==> src/rtl/tinyqv_nibble_sequencer_if.sv <==
// ============================================================================
//  Module      : tinyqv_nibble_sequencer_if
//  Description : Sequencer <-> core/memory signal bundle. The slave modport is
//                the sequencer's view; the master modport is the core side.
//  Revision    : 1.0 - initial release
// ============================================================================
`default_nettype none

interface tinyqv_nibble_sequencer_if;
    logic       i_instr_valid;
    logic       i_is_load;
    logic       i_is_store;
    logic       i_branch;
    logic       i_mem_ready;
    logic [2:0] o_nibble;
    logic       o_core_en;
    logic       o_instr_ack;
    logic       o_mem_req;
    logic       o_mem_we;
    logic       o_pc_inc;
    logic       o_flush;
    logic       o_busy;
    logic       o_bus_err;

    modport slave (
        input  i_instr_valid, i_is_load, i_is_store, i_branch, i_mem_ready,
        output o_nibble, o_core_en, o_instr_ack, o_mem_req, o_mem_we,
        output o_pc_inc, o_flush, o_busy, o_bus_err
    );

    modport master (
        output i_instr_valid, i_is_load, i_is_store, i_branch, i_mem_ready,
        input  o_nibble, o_core_en, o_instr_ack, o_mem_req, o_mem_we,
        input  o_pc_inc, o_flush, o_busy, o_bus_err
    );
endinterface

`default_nettype wire

==> src/rtl/tinyqv_nibble_sequencer.sv <==
// ============================================================================
//  Module      : tinyqv_nibble_sequencer
//  Description : Nibble-serial execution sequencer. Steps the core through
//                eight nibbles per instruction, parks in MEM_WAIT for memory
//                ops, replays eight nibbles for load data, and issues
//                pc_inc/flush/instr_ack at completion.
//                Optional memory-wait timeout: define TINYQV_SEQ_TIMEOUT_EN.
//  Revision    : 1.0 - initial release
// ============================================================================
`default_nettype none

module tinyqv_nibble_sequencer #(
    parameter int unsigned TIMEOUT_CYCLES = 255
) (
    input  wire logic               clk,
    input  wire logic               rstn,
    tinyqv_nibble_sequencer_if.slave bus
);

    localparam logic [1:0] c_IDLE     = 2'd0;
    localparam logic [1:0] c_EXEC     = 2'd1;
    localparam logic [1:0] c_MEM_WAIT = 2'd2;
    localparam logic [1:0] c_LOAD     = 2'd3;

    logic [1:0] r_state;
    logic [2:0] r_nibble;

    logic [1:0] w_next_state;
    logic [2:0] w_next_nibble;
    logic       w_core_en;
    logic       w_instr_ack;
    logic       w_mem_req;
    logic       w_mem_we;
    logic       w_pc_inc;
    logic       w_flush;
    logic       w_complete;
    logic       w_use_branch;
    logic       w_timeout;

    // TIMEOUT_CYCLES must lie in 1..255; anything else is a configuration error.
    if (TIMEOUT_CYCLES < 1 || TIMEOUT_CYCLES > 255) begin : g_timeout_cfg_invalid
    end

`ifdef TINYQV_SEQ_TIMEOUT_EN
    // The wait counter holds the number of MEM_WAIT cycles already spent
    // without mem_ready, so the abort fires in wait cycle TIMEOUT_CYCLES.
    localparam logic [7:0] c_TIMEOUT_LAST = 8'(TIMEOUT_CYCLES - 1);
    logic [7:0] r_wait_cnt;

    // Count unacknowledged wait cycles; zero whenever outside MEM_WAIT.
    always_ff @(posedge clk) begin
        if (!rstn || r_state != c_MEM_WAIT) begin
            r_wait_cnt <= 8'd0;
        end else if (!bus.i_mem_ready) begin
            r_wait_cnt <= r_wait_cnt + 8'd1;
        end
    end

    assign w_timeout = (r_state == c_MEM_WAIT) && !bus.i_mem_ready &&
                       (r_wait_cnt == c_TIMEOUT_LAST);
`else
    assign w_timeout = 1'b0;
`endif

    // Next-state, nibble and pulse decode; completion is shared by all paths.
    always_comb begin
        w_next_state  = r_state;
        w_next_nibble = r_nibble;
        w_core_en     = 1'b0;
        w_instr_ack   = 1'b0;
        w_mem_req     = 1'b0;
        w_mem_we      = 1'b0;
        w_pc_inc      = 1'b0;
        w_flush       = 1'b0;
        w_complete    = 1'b0;
        w_use_branch  = 1'b0;

        case (r_state)
            c_IDLE: begin
                if (bus.i_instr_valid) begin
                    w_instr_ack   = 1'b1;
                    w_next_state  = c_EXEC;
                    w_next_nibble = 3'd0;
                end
            end
            c_EXEC: begin
                w_core_en     = 1'b1;
                w_next_nibble = r_nibble + 3'd1;
                if (r_nibble == 3'd7) begin
                    if (bus.i_is_load || bus.i_is_store) begin
                        w_next_state = c_MEM_WAIT;
                    end else begin
                        w_complete   = 1'b1;
                        w_use_branch = 1'b1;
                    end
                end
            end
            c_MEM_WAIT: begin
                w_mem_req = 1'b1;
                // A load takes priority when both qualifiers are set.
                w_mem_we  = bus.i_is_store && !bus.i_is_load;
                if (bus.i_mem_ready) begin
                    if (bus.i_is_load) begin
                        w_next_state  = c_LOAD;
                        w_next_nibble = 3'd0;
                    end else begin
                        w_complete = 1'b1;
                    end
                end else if (w_timeout) begin
                    w_next_state  = c_IDLE;
                    w_next_nibble = 3'd0;
                end
            end
            c_LOAD: begin
                w_core_en     = 1'b1;
                w_next_nibble = r_nibble + 3'd1;
                if (r_nibble == 3'd7) begin
                    w_complete = 1'b1;
                end
            end
            default: begin
                w_next_state  = c_IDLE;
                w_next_nibble = 3'd0;
            end
        endcase

        // Memory completions always advance the PC; only ALU/branch ops flush.
        if (w_complete) begin
            w_flush       = w_use_branch && bus.i_branch;
            w_pc_inc      = !(w_use_branch && bus.i_branch);
            w_next_nibble = 3'd0;
            if (bus.i_instr_valid) begin
                w_instr_ack  = 1'b1;
                w_next_state = c_EXEC;
            end else begin
                w_next_state = c_IDLE;
            end
        end
    end

    // State and nibble registers with synchronous active-low reset.
    always_ff @(posedge clk) begin
        if (!rstn) begin
            r_state  <= c_IDLE;
            r_nibble <= 3'd0;
        end else begin
            r_state  <= w_next_state;
            r_nibble <= w_next_nibble;
        end
    end

    // Outputs are forced low while reset is asserted so instr_valid is ignored.
    assign bus.o_nibble    = rstn ? r_nibble : 3'd0;
    assign bus.o_core_en   = rstn && w_core_en;
    assign bus.o_instr_ack = rstn && w_instr_ack;
    assign bus.o_mem_req   = rstn && w_mem_req;
    assign bus.o_mem_we    = rstn && w_mem_we;
    assign bus.o_pc_inc    = rstn && w_pc_inc;
    assign bus.o_flush     = rstn && w_flush;
    assign bus.o_busy      = rstn && (r_state != c_IDLE);
    assign bus.o_bus_err   = rstn && w_timeout;

endmodule

`default_nettype wire

==> src/flat_wrapper.sv <==
// flat-port wrapper written by rule: the top's interface ports become plain ports
module tinyqv_nibble_sequencer_flat 
#(
    parameter int unsigned TIMEOUT_CYCLES = 255
)
  (clk, rstn, bus_i_instr_valid, bus_i_is_load, bus_i_is_store, bus_i_branch, bus_i_mem_ready, bus_o_nibble, bus_o_core_en, bus_o_instr_ack, bus_o_mem_req, bus_o_mem_we, bus_o_pc_inc, bus_o_flush, bus_o_busy, bus_o_bus_err);
  tinyqv_nibble_sequencer_if bus_i ();
  input  wire logic clk;
  input  wire logic rstn;
  input wire logic [$bits(bus_i.i_instr_valid)-1:0] bus_i_instr_valid;
  input wire logic [$bits(bus_i.i_is_load)-1:0] bus_i_is_load;
  input wire logic [$bits(bus_i.i_is_store)-1:0] bus_i_is_store;
  input wire logic [$bits(bus_i.i_branch)-1:0] bus_i_branch;
  input wire logic [$bits(bus_i.i_mem_ready)-1:0] bus_i_mem_ready;
  output wire logic [$bits(bus_i.o_nibble)-1:0] bus_o_nibble;
  output wire logic [$bits(bus_i.o_core_en)-1:0] bus_o_core_en;
  output wire logic [$bits(bus_i.o_instr_ack)-1:0] bus_o_instr_ack;
  output wire logic [$bits(bus_i.o_mem_req)-1:0] bus_o_mem_req;
  output wire logic [$bits(bus_i.o_mem_we)-1:0] bus_o_mem_we;
  output wire logic [$bits(bus_i.o_pc_inc)-1:0] bus_o_pc_inc;
  output wire logic [$bits(bus_i.o_flush)-1:0] bus_o_flush;
  output wire logic [$bits(bus_i.o_busy)-1:0] bus_o_busy;
  output wire logic [$bits(bus_i.o_bus_err)-1:0] bus_o_bus_err;
  assign bus_i.i_instr_valid = bus_i_instr_valid;
  assign bus_i.i_is_load = bus_i_is_load;
  assign bus_i.i_is_store = bus_i_is_store;
  assign bus_i.i_branch = bus_i_branch;
  assign bus_i.i_mem_ready = bus_i_mem_ready;
  assign bus_o_nibble = bus_i.o_nibble;
  assign bus_o_core_en = bus_i.o_core_en;
  assign bus_o_instr_ack = bus_i.o_instr_ack;
  assign bus_o_mem_req = bus_i.o_mem_req;
  assign bus_o_mem_we = bus_i.o_mem_we;
  assign bus_o_pc_inc = bus_i.o_pc_inc;
  assign bus_o_flush = bus_i.o_flush;
  assign bus_o_busy = bus_i.o_busy;
  assign bus_o_bus_err = bus_i.o_bus_err;
  tinyqv_nibble_sequencer #(.TIMEOUT_CYCLES(TIMEOUT_CYCLES)) u_core (.clk(clk), .rstn(rstn), .bus(bus_i));
endmodule
==> config.mk <==
export PLATFORM = asap7
export DESIGN_NAME = tinyqv_nibble_sequencer_flat
export DESIGN_NICKNAME = d
export VERILOG_FILES = /design/src/rtl/tinyqv_nibble_sequencer_if.sv /design/src/rtl/tinyqv_nibble_sequencer.sv /design/src/flat_wrapper.sv
export SDC_FILE = /design/constraint.sdc
export NUM_CORES = 1
export LEC_CHECK = 0
export ABC_CLOCK_PERIOD_IN_PS = 485
export BUFFER_PORTS_ARGS = -buffer_cell BUFx4_ASAP7_75t_R
export CAP_MARGIN = 0
export CORE_AREA = 1.5 1.5 5.6 5.8
export CORNER = BC
export CTS_BUF_LIST = BUFx4_ASAP7_75t_R BUFx8_ASAP7_75t_R
export DETAILED_ROUTE_END_ITERATION = 8
export DIE_AREA = 0 0 7.1 7.3
export PLACE_DENSITY = 0.73
export SETUP_SLACK_MARGIN = 15.0
export SKIP_LAST_GASP = 1
export SLEW_MARGIN = 20
export SYNTH_ARGS = -nofsm -noshare
export SYNTH_HDL_FRONTEND = slang
export SYNTH_SLANG_ARGS = --single-unit
==> constraint.sdc <==
# times in ps, capacitances in fF
create_clock -name clk -period 485 [get_ports clk]
set_input_delay 97 -clock clk [delete_from_list [all_inputs] [get_ports clk]]
set_output_delay 97 -clock clk [all_outputs]
set_load 3 [all_outputs]
Word level (Yosys, flattened, before mapping)
Cells that the tools add are included.
{"block": "totals", "regBits": 5, "latch_bits": 0, "ram_bits": 0, "romBits": 0, "inputBits": 7, "out_inout_bits": 11, "word_cells": 64, "mem_count": 0}
{"block": "op_classes", "n_addsub": 1, "n_mul": 0, "div": 0, "magnitude_cmp": 0, "eq_ne": 12, "shift": 0, "muxes": 29, "bitwise": 1, "reduce_logical": 19}
{"operator": "2-to-1 mux 1 bit", "n": 16}
{"operator": "2-to-1 mux 2 bit", "n": 6}
{"operator": "2-to-1 mux 3 bit", "n": 4}
{"operator": "logical AND 1 bit", "n": 9}
{"operator": "!= test 3 x 2 -> 1 bit (second input constant)", "n": 3}
{"operator": "case mux 3 bit (3 select lines)", "n": 1}
{"operator": "!= test 2 bit (second input constant)", "n": 3}
{"operator": "!= test 3 x 1 -> 1 bit (second input constant)", "n": 2}
{"operator": "case mux 2 bit (3 select lines)", "n": 1}
{"operator": "AND reduction 6 bit", "n": 1}
{"operator": "equality test 2 bit (second input constant)", "n": 2}
{"operator": "nonzero test 4 bit", "n": 1}
{"operator": "OR reduction 2 bit", "n": 2}
{"operator": "adder 3 x 1 -> 3 bit (second input constant)", "n": 1}
{"operator": "equality test 3 bit (second input constant)", "n": 1}
{"operator": "case mux 1 bit (3 select lines)", "n": 1}
{"operator": "AND reduction 3 bit", "n": 1}
{"operator": "equality test 2 x 1 -> 1 bit (second input constant)", "n": 1}
{"operator": "zero test 1 bit", "n": 2}
{"operator": "zero test 2 bit", "n": 1}
{"operator": "nonzero test 2 bit", "n": 1}
{"operator": "logical OR 1 bit", "n": 1}
{"operator": "inverter 1 bit", "n": 1}

Logic depth before layout (Yosys ltp)
Gate-level depths: netlist of the first run.
{"block": "depth", "depth_word": 8, "ltp_mapped": 5, "mapped_depth_nobuf": 4}

Worst setup path after synthesis of the first run
OpenSTA, ideal clock, no wires.
{"block": "synth_path", "kind": "input-to-output", "startpoint": "input port bus_i_mem_ready", "endpoint": "output port bus_o_flush", "arrival_ps": 172.5, "t_required_ps": 388.0, "setup_slack_ps": 215.5, "stages": 4, "n_path_buf": 0, "path_cell_list": "INVx1 OR4x2 NAND2x1 AND3x1"}
{"block": "synth_between", "elab_chain_cells": 4}
{"element": "from (decl)", "line": "flat_wrapper.sv:14", "rtl": "input wire logic [$bits(bus_i.i_mem_ready)-1:0] bus_i_mem_ready;"}
{"element": "2-to-1 mux 1 bit", "line": "tinyqv_nibble_sequencer.sv:102", "rtl": "if (bus.i_mem_ready) begin"}
{"element": "case mux 1 bit (3 select lines)", "line": "tinyqv_nibble_sequencer.sv:78", "rtl": "case (r_state)"}
{"element": "2-to-1 mux 1 bit", "line": "tinyqv_nibble_sequencer.sv:128", "rtl": "if (w_complete) begin"}
{"element": "logical AND 1 bit", "line": "tinyqv_nibble_sequencer.sv:159", "rtl": "assign bus.o_flush = rstn && w_flush;"}
{"element": "to (decl)", "line": "flat_wrapper.sv:21", "rtl": "output wire logic [$bits(bus_i.o_flush)-1:0] bus_o_flush;"}
Every way passes these cells.

Worst setup path after layout of the first run
{"block": "layout_path", "startpoint": "input port bus_i_mem_ready", "endpoint": "output port bus_o_instr_ack"}
{"block": "layout_between", "elab_chain_cells": 4}
{"element": "2-to-1 mux 1 bit", "line": "tinyqv_nibble_sequencer.sv:102"}
{"element": "case mux 1 bit (3 select lines)", "line": "tinyqv_nibble_sequencer.sv:78"}
{"element": "2-to-1 mux 1 bit", "line": "tinyqv_nibble_sequencer.sv:128"}
{"element": "logical AND 1 bit", "line": "tinyqv_nibble_sequencer.sv:155", "rtl": "assign bus.o_instr_ack = rstn && w_instr_ack;"}
{"element": "to (decl)", "line": "flat_wrapper.sv:17", "rtl": "output wire logic [$bits(bus_i.o_instr_ack)-1:0] bus_o_instr_ack;"}
Every way passes these cells.

==> impl_metrics.py, run 1 <==
metrics = {
    "drt": {
        "drt_pass1_iterations": 3,
        "drc": 0,
        "drtIter0Drc": 25,
        "via_per_inst": 5.220,
        "wl_per_cell_um": 1.303,
        "num_vias": 569,
        "routed_wl_um": 142,
        "antenna_left": 0,
    },
    "setup_path": {
        "critical_path.cell_chain": "BUFx4 > INVx1 > OR4x2 > NAND2x1 > OA211x2 > BUFx4",
        "crit_required_ps": 388,
        "crit_slowest_cell": "OR4x2",
        "worstSetupPathType": "input pin to output pin",
        "crit_path_max_incr_delay_ps": 34,
        "crit_top_cell": "BUFx4",
        "crit_fanout": 3,
        "crit_arrival_ps": 209,
        "cp-start-kind": "input pin",
        "cp-end-kind": "output pin",
    },
    "placed_design": {
        "numPortBuffers": 16,
        "place_area_um2": 8.835,
        "gp_congestion": 0.4841,
        "place_hpwl_um": 116.1,
    },
    "final_layout": {
        "fin_nets": 87,
        "fin_area_um2": 9.244,
        "multi_input_area_um2": 4.389,
        "regArea_um2": 1.458,
        "antenna_cells": 0,
        "drive_gt1_frac": 0.4810,
        "num-fill-cells": 103,
        "syn_to_final_growth_pct": 37.82,
        "fin_util": 0.5636,
    },
    "timing": {
        "hold-worst-slack_ps": 65.80,
        "final.setup.tns_ps": 0,
        "setup_viol": 0,
        "slew_headroom": 0.7688,
        "fin_crit_ps": 306.0,
        "worst_pin_slew_ps": 73.99,
        "finalMaxSlewViolations": 0,
        "rsz0062_at_grt": "false",
        "period_share": 0.6309,
        "clock_skew_ps": 0.8026,
        "fmax_mhz": 3268,
        "hold_violations": 0,
    },
    "global_routing": {
        "grt_overflow": 0,
        "grt_first_pass_wirelength_um": 240,
        "grtUsageTotal": 0.03625,
        "grt_pass1_vias": 587,
        "grt_max_degree": 15,
    },
    "clocking": {
        "clkSlewWorstSetupHoldPaths_ps": 8,
        "postCtsSetupBuffers": 0,
        "htree_levels": 1,
        "clockBufferDepth": 2,
        "clock_latency_ps": 34,
        "post_cts_resized": 0,
        "cts_root_buffer": "BUFx4",
        "cts-buffers-inserted": 3,
        "cts_tree": "built",
        "cts_sinks": 5,
        "holdBufCountCts": 0,
    },
    "floorplanning": {
        "die_w_um": 7.100,
        "io_pins": 18,
        "core_area_um2": 16.40,
        "dieArea_um2": 51.83,
        "fp-row-count": 15,
        "die_h_um": 7.300,
        "start_util": 0.4089,
    },
    "yosys": {
        "synth_area_um2": 6.707,
        "yosysSeqAreaShare": 0.2174,
        "synth_cells": 63,
        "synth_fp_nets": 70,
        "yosys_register_bits": 5,
        "synth_cell_type_count": 27,
        "avgSynthCellArea_um2": 0.1065,
        "yosysWarnings": 1,
    },
    "hold_path": {
        "min_path_type": "flip-flop to flip-flop",
    },
    "pwr": {
        "swShare": 0.2612,
        "power_density_nw_per_um2": 6717,
        "p_int_uw": 45.87,
        "finalPower_uw": 62.09,
        "vdd_ir_drop_max_mv": 1.309,
        "share_comb_of_total_power": 0.263,
        "pwr-share-clk": 0.418,
        "switching_power_uw": 16.22,
        "power_frac_seq": 0.319,
        "leakagePower_uw": 0.006037,
    },
    "job": {
        "maxCapViolCount": 0,
    },
    "run_status": {
        "status": "completed",
    },
}
==> metal layers <==
metal  global-route usage  wire length (um)  vias to the layer above  share of wire
M6                      0                 0                        0              0
M2                0.07519                56                      289           0.39
M3                0.06494                65                       22           0.46
M5                0.02290                 9                        0          0.063
M4                0.01541                10                       11          0.070
M7                      0                 0                        -              0
M1                      -                 -                      247              -
==> power groups by stage <==
stage	logic, uW	clock network, uW	registers (uW)
final	16.3	26.0	19.8
after global routing	17.2	26.9	19.9
after CTS	16.4	26.0	19.8
after detailed placement	16.4	0	20.2
after global placement	16.3	0	20.2
after floorplan	13.3	0	19.1
==> worst paths after layout <==
check	startpoint	end	slack [ps]	depth (start not counted)
max reg2reg	u_core.r_state[0]$_SDFFE_PN0P_	u_core.r_nibble[0]$_SDFFE_PP0P_	311	4
min reg2reg	u_core.r_nibble[2]$_SDFFE_PP0P_	u_core.r_nibble[2]$_SDFFE_PP0P_	66	3
min	u_core.r_nibble[2]$_SDFFE_PP0P_	u_core.r_nibble[2]$_SDFFE_PP0P_	66	3
max	bus_i_mem_ready	bus_o_instr_ack	179	6
==> cell usage in the layout (no fill, tap or decap), types with 2 or more instances in the layout <==
cell and count:
BUFx4 20, INVx1 10, NAND2x1 6, AND3x1 6
AND2x2 5, DFFHQNx1 5, OA211x2 4, OR4x2 2
OR2x2 2, AND4x1 2, OAI21x1 2, OA21x2 2
==> state kept, by name, summed over array words and instances (netlist names) <==
signal	count
u_core.r_nibble	3
u_core.r_state	2
==> cell type report <==
type | count | area share
multi-input cells | 43 | 0.4748
repair buffers | 16 | 0.1767
flip-flops and latches | 5 | 0.1577
well taps | 30 | 0.09464
inverters | 10 | 0.04732
clock buffers | 4 | 0.04416
tie cells | 1 | 0.004732
==> cells in the mapped netlist (all sizes together) <==
master,count,area share
AND3,6,0.078
INV,10,0.065
BUF,4,0.057
AO22,1,0.020
AND5,1,0.017
AND4,3,0.048
DFFHQN,5,0.22
OAI21,2,0.035
OR4,3,0.050
OA211,4,0.070
NAND2,6,0.078
NOR3,1,0.024
AOI21,1,0.017
AND2,5,0.065
OR2,2,0.026
NOR2,1,0.013
OA21,2,0.030
XOR2,1,0.024
AO32,1,0.017
OR3,1,0.013
AO21,2,0.028
TIELO,1,0.0065
==> stage by stage <==
step,setup WS [ps],std cells
after CTS,179.1,109
final,179.0,109
after floorplan,215.5,63
after global routing,175.6,109
after global placement,180.1,105
after detailed placement,179.1,105
==> worst max-delay path, delay by kind of cell <==
kind / cells / cell delay (ps)
AO/OA/AOI/OAI: 1 / 20
buffers and inverters: 3 / 43
AND/OR/NAND/NOR: 2 / 47
==> logic make-up (layout without fill, tap and decap cells) <==
| group | count (synthesis) | in the layout | synth area share |
|---|---|---|---|
| buffers and inverters | 14 | 30 | 0.1217 |
| AO/OA/AOI/OAI | 13 | 13 | 0.2174 |
| other | 1 | 1 | 0.006522 |
| AND/OR/NAND/NOR | 29 | 29 | 0.4130 |
| XOR/XNOR | 1 | 1 | 0.02391 |
| flip-flops | 5 | 5 | 0.2174 |
Note: power is estimated with default switching activity, not from simulation.
==> run 2: changes to the inputs <==
Settings changed: ABC_CLOCK_PERIOD_IN_PS 485 to 315.
Clock period 485 ps to 315 ps, I/O delays scaled along.
==> run 2 against run 1 <==
Flip-flop and latch count is the same. Routed wire length is the same. Die area unchanged. Non-clock buffer count is the same. Sequential share of layout area did not move. Critical path type is now flip-flop to output pin. Count of clock-buffer cells in the layout unchanged. Final cell count unchanged.
==> impl_metrics.py, run 2 (same netlist as run 1, synthesis figures left out) <==
metrics = {
    "setup_path": {
        "cp-start-kind": "flip-flop",
        "critical_path.cell_chain": "INVx1 > OR4x2 > NAND2x1 > OA211x2 > BUFx4",
        "r2r_end": "u_core.r_nibble[0]$_SDFFE_PP0P_",
        "regToRegStartpoint": "u_core.r_state[0]$_SDFFE_PN0P_",
        "crit_fanout": 7,
        "crit_slowest_cell": "DFFHQNx1",
        "cp-end-kind": "output pin",
        "crit_path_max_incr_delay_ps": 54,
        "worstSetupPathType": "flip-flop to output pin",
        "crit_required_ps": 252,
        "r2r_setup_slack_ps": 141,
        "crit_arrival_ps": 207,
        "ff2ff_path_depth": 4,
    },
    "clocking": {
        "post_cts_resized": 0,
        "holdBufCountCts": 0,
        "clockBufferDepth": 2,
        "cts_tree": "built",
        "cts-buffers-inserted": 3,
        "clkSlewWorstSetupHoldPaths_ps": 8,
        "postCtsSetupBuffers": 0,
        "htree_levels": 1,
        "cts_root_buffer": "BUFx4",
        "cts_sinks": 5,
        "clock_latency_ps": 33,
    },
    "final_layout": {
        "regMostFlops": "u_core.r_nibble",
        "syn_to_final_growth_pct": 37.82,
        "antenna_cells": 0,
        "top_regs": "u_core.r_nibble (3), u_core.r_state (2)",
        "final_common_cell": "BUFx4",
        "fin_area_um2": 9.244,
        "largest_reg_flops": 3,
        "num-fill-cells": 109,
        "most-common-layout-cells": "BUFx4, INVx1, NAND2x1, AND3x1",
        "fin_nets": 87,
        "drive_gt1_frac": 0.4810,
    },
    "drt": {
        "routed_wl_um": 142,
        "num_vias": 591,
        "via_per_inst": 5.422,
        "wl_m4_um": 12,
        "drt-m2-wl_um": 52,
        "dr_wl_m3_um": 64,
        "antenna_left": 0,
        "drtIter0Drc": 28,
        "wl_per_cell_um": 1.303,
        "drt_pass1_iterations": 3,
        "drc": 0,
    },
    "timing": {
        "fin_crit_ps": 270.4,
        "fmax_mhz": 3699,
        "worst_pin_slew_ps": 75.00,
        "slew_headroom": 0.7656,
        "setup_ws_ps": 44.65,
        "setup_viol": 0,
        "finalMaxSlewViolations": 0,
        "clock_skew_ps": 0.7535,
        "rsz0062_at_grt": "false",
        "period_share": 0.8583,
        "hold_violations": 0,
        "hold-worst-slack_ps": 54.05,
        "final.setup.tns_ps": 0,
    },
    "floorplanning": {
        "start_util": 0.4089,
        "core_area_um2": 16.40,
        "die_w_um": 7.100,
        "io_pins": 18,
        "die_h_um": 7.300,
        "dieArea_um2": 51.83,
        "fp-row-count": 15,
    },
    "pwr": {
        "switching_power_uw": 25.13,
        "swShare": 0.2624,
        "pwr-share-clk": 0.417,
        "power_frac_seq": 0.318,
        "p_int_uw": 70.62,
        "leakagePower_uw": 0.006037,
        "vdd_ir_drop_max_mv": 2.133,
        "finalPower_uw": 95.75,
        "share_comb_of_total_power": 0.265,
        "power_density_nw_per_um2": 10360,
    },
    "job": {
        "maxCapViolCount": 0,
    },
    "global_routing": {
        "grt_max_degree": 15,
        "grtUsageTotal": 0.03554,
        "grt_overflow": 0,
        "grt_first_pass_wirelength_um": 238,
        "grt_pass1_vias": 600,
    },
    "placed_design": {
        "gp_congestion": 0.4843,
        "place_area_um2": 8.835,
        "dpl_worst_slack_ps": 77.31,
        "numPortBuffers": 16,
        "place_hpwl_um": 119,
    },
    "hold_path": {
        "holdPathEnd": "u_core.r_nibble[2]$_SDFFE_PP0P_",
        "min_path_type": "input pin to flip-flop",
        "hold_start": "rstn",
        "min_path_cells": 2,
    },
    "run_status": {
        "status": "completed",
    },
}
[run 2: critical path, delay by kind of cell, from the launching register on]
family	cells	cell delay, ps
AO/OA/AOI/OAI	1	20
buffers and inverters	2	47
flip-flops	1	54
AND/OR/NAND/NOR	2	51
[run 2: cell type report]
cell class                      count  area (um^2)  share of cell area
Timing Repair Buffer               16        1.633              0.1767
Inverter                           10       0.4374             0.04732
Sequential cell                     5        1.458              0.1577
Clock buffer                        4       0.4082             0.04416
Multi-Input combinational cell     43        4.389              0.4748
Tap cell                           30       0.8748             0.09464
Tie cell                            1      0.04374            0.004732
[run 2: how the worst max path moves through the flow]
stage,slack [ps],from,cells past startpoint,to
after floorplan,106,u_core.r_state[0]$_SDFFE_PN0P_,5,bus_o_flush
after global placement,78,bus_i_mem_ready,6,bus_o_instr_ack
after detailed placement,77,bus_i_mem_ready,6,bus_o_instr_ack
after CTS,45,u_core.r_state[0]$_SDFFE_PN0P_,5,bus_o_instr_ack
after global routing,40,u_core.r_state[0]$_SDFFE_PN0P_,5,bus_o_instr_ack
final,45,u_core.r_state[0]$_SDFFE_PN0P_,5,bus_o_instr_ack
[run 2: routing by layer]
layer,part of all wire,vias up,global-route usage
M6,0,0,0
M3,0.45,35,0.06999
M7,0,-,0
M5,0.085,0,0.02205
M4,0.085,9,0.01298
M2,0.37,300,0.06887
M1,-,247,-
[run 2: through the flow]
stage	cells	util
final	109	0.5636
after detailed placement	105	0.5387
after floorplan	63	-
after global placement	105	0.5387
after CTS	109	0.5636
after global routing	109	0.5636
[run 2: power by group through the flow]
| stage | Sequential [uW] | Clock, uW | Combinational [uW] |
|---|---|---|---|
| after floorplan | 29.5 | 0 | 20.4 |
| after global placement | 31.0 | 0 | 25.1 |
| after detailed placement | 31.0 | 0 | 25.4 |
| after CTS | 30.4 | 39.9 | 25.4 |
| after global routing | 30.7 | 41.4 | 26.4 |
| final | 30.4 | 40.0 | 25.4 |
==> run 3: changes to the inputs <==
Settings changed: ABC_CLOCK_PERIOD_IN_PS 315 to 231, PLACE_DENSITY 0.73 to 0.75, RECOVER_POWER set to 25.
Clock period 315 ps to 231 ps, I/O delays scaled along.
==> run 3 against run 2 <==
Clock skew up 0.076 ps. Clock power up 40%. Final cell count up 7.3%. Critical endpoint is now bus_o_flush.
==> impl_metrics.py, run 3 (same netlist as run 1, synthesis figures left out) <==
metrics = {
    "clocking": {
        "cts_sinks": 5,
        "clock_latency_ps": 34,
        "cts_root_buffer": "BUFx4",
        "clockBufferDepth": 2,
        "htree_levels": 1,
        "cts_tree": "built",
        "clkSlewWorstSetupHoldPaths_ps": 9,
        "cts-buffers-inserted": 3,
    },
    "final_layout": {
        "fin_area_um2": 10.06,
        "fin_nets": 95,
        "syn_to_final_growth_pct": 50.00,
        "largest_reg_flops": 3,
        "regMostFlops": "u_core.r_nibble",
        "antenna_cells": 0,
        "most-common-layout-cells": "BUFx4, INVx1, BUFx3",
        "fin_cells": 117,
        "drive_gt1_frac": 0.5287,
        "final_common_cell": "BUFx4",
        "top_regs": "u_core.r_nibble (3), u_core.r_state (2)",
    },
    "timing": {
        "finalMaxSlewViolations": 0,
        "hold-worst-slack_ps": 37.64,
        "clock_skew_ps": 0.8294,
        "setup_viol": 0,
        "period_share": 0.9854,
        "hold_violations": 0,
        "slew_headroom": 0.8930,
        "fmax_mhz": 4393,
        "fin_crit_ps": 227.6,
        "worst_pin_slew_ps": 34.23,
        "final.setup.tns_ps": 0,
        "rsz0062_at_grt": "true",
    },
    "run_status": {
        "status": "completed",
    },
    "pwr": {
        "share_comb_of_total_power": 0.320,
        "leakagePower_uw": 0.007223,
        "power_frac_seq": 0.277,
        "power_density_nw_per_um2": 13850,
        "vdd_ir_drop_max_mv": 3.469,
        "swShare": 0.2684,
        "p_int_uw": 101.9,
        "finalPower_uw": 139.3,
        "switching_power_uw": 37.39,
        "pwr-share-clk": 0.403,
    },
    "hold_path": {
        "hold_start": "rstn",
        "min_path_type": "input pin to flip-flop",
    },
    "global_routing": {
        "grt_overflow": 0,
        "grt_first_pass_wirelength_um": 255,
        "grt_pass1_vias": 632,
        "grt_max_degree": 15,
        "grtUsagem2": 0.06797,
        "m4_usage": 0.03244,
        "gr-usage-m3": 0.08134,
        "grt_busiest_layer": "M3",
        "grtUsageTotal": 0.04019,
    },
    "setup_path": {
        "worstSetupPathType": "flip-flop to output pin",
        "startpoint": "u_core.r_nibble[0]$_SDFFE_PP0P_",
        "critical_path.cell_chain": "OR4x2 > INVx1 > AND4x1 > AND3x1 > BUFx4f",
        "crit_fanout": 4,
        "crit_path_max_incr_delay_ps": 39,
        "crit_arrival_ps": 181,
        "crit_slowest_cell": "DFFHQNx1",
        "critPathBufInv": 2,
        "cp-start-kind": "flip-flop",
        "r2r_setup_slack_ps": 76,
        "regToRegStartpoint": "u_core.r_nibble[0]$_SDFFE_PP0P_",
        "crit_required_ps": 185,
        "cp_top_family": "simple AND/OR/NAND/NOR gates",
        "cp-end-kind": "output pin",
    },
    "placed_design": {
        "dp.cells": 108,
        "place_area_um2": 9.098,
        "gp_congestion": 0.4994,
        "place_hpwl_um": 120.4,
        "numPortBuffers": 16,
    },
    "floorplanning": {
        "io_pins": 18,
        "die_h_um": 7.300,
        "die_w_um": 7.100,
        "core_area_um2": 16.40,
        "dieArea_um2": 51.83,
        "fp-row-count": 15,
        "start_util": 0.4089,
    },
    "drt": {
        "drt_pass1_iterations": 1,
        "drc": 0,
        "wl_per_cell_um": 1.376,
        "drtIter0Drc": 0,
        "antenna_left": 0,
        "num_vias": 676,
        "routed_wl_um": 161,
        "via_per_inst": 5.778,
    },
    "job": {
        "maxCapViolCount": 0,
    },
}
run 3: changes by cell type in the layout (fill, tap and decap cells not counted), sizes merged:
cell,delta
BUF,+8
run 3: metrics by stage:
step                setup slack (ps)  utilization
floorplan                      39.19            -
global placement               22.96       0.5547
detailed placement             23.09       0.5547
CTS                            3.336       0.6142
global route                  0.2579       0.6133
finish                         3.367       0.6133
run 3: worst paths after layout:
check,to,cells after the start
setup / recovery,bus_o_flush,5
hold / removal,u_core.r_nibble[1]$_SDFFE_PP0P_,2
setup reg to reg,u_core.r_state[0]$_SDFFE_PN0P_,5
hold reg to reg,u_core.r_nibble[2]$_SDFFE_PP0P_,3
run 3: per-layer routing:
metal	part of all wire	wire (um)
M7	0	0
M6	0	0
M5	0.050	8
M4	0.12	20
M3	0.46	74
M2	0.35	57
run 3: layout make-up:
type / instances / area, um^2
clock buffers: 4 / 0.4082
fillers: 97 / 6.342
inverters: 10 / 0.4374
multi-input cells: 43 / 4.447
flip-flops and latches: 5 / 1.458
well taps: 30 / 0.8748
tie cells: 1 / 0.04374
repair buffers: 24 / 2.391
run 3: power by group through the flow:
stage	Combinational, uW	Clock, uW	Sequential (uW)
3_3_place_gp	38.9	0	40.6
3_5_place_dp	38.9	0	40.5
5_1_grt	46.2	57.6	38.7
6_report	44.6	56.1	38.6
4_1_cts	44.5	56.1	38.6
2_1_floorplan	27.9	0	40.2
run 3: what timing repair did:
action	4_1_cts	5_1_grt
gates resized for setup	5	2
setup endpoints to repair	3	4
hold buffers	0	0
gates cloned	0	0
setup buffers	5	0
hold endpoints to repair	0	0
pin swaps	4	2
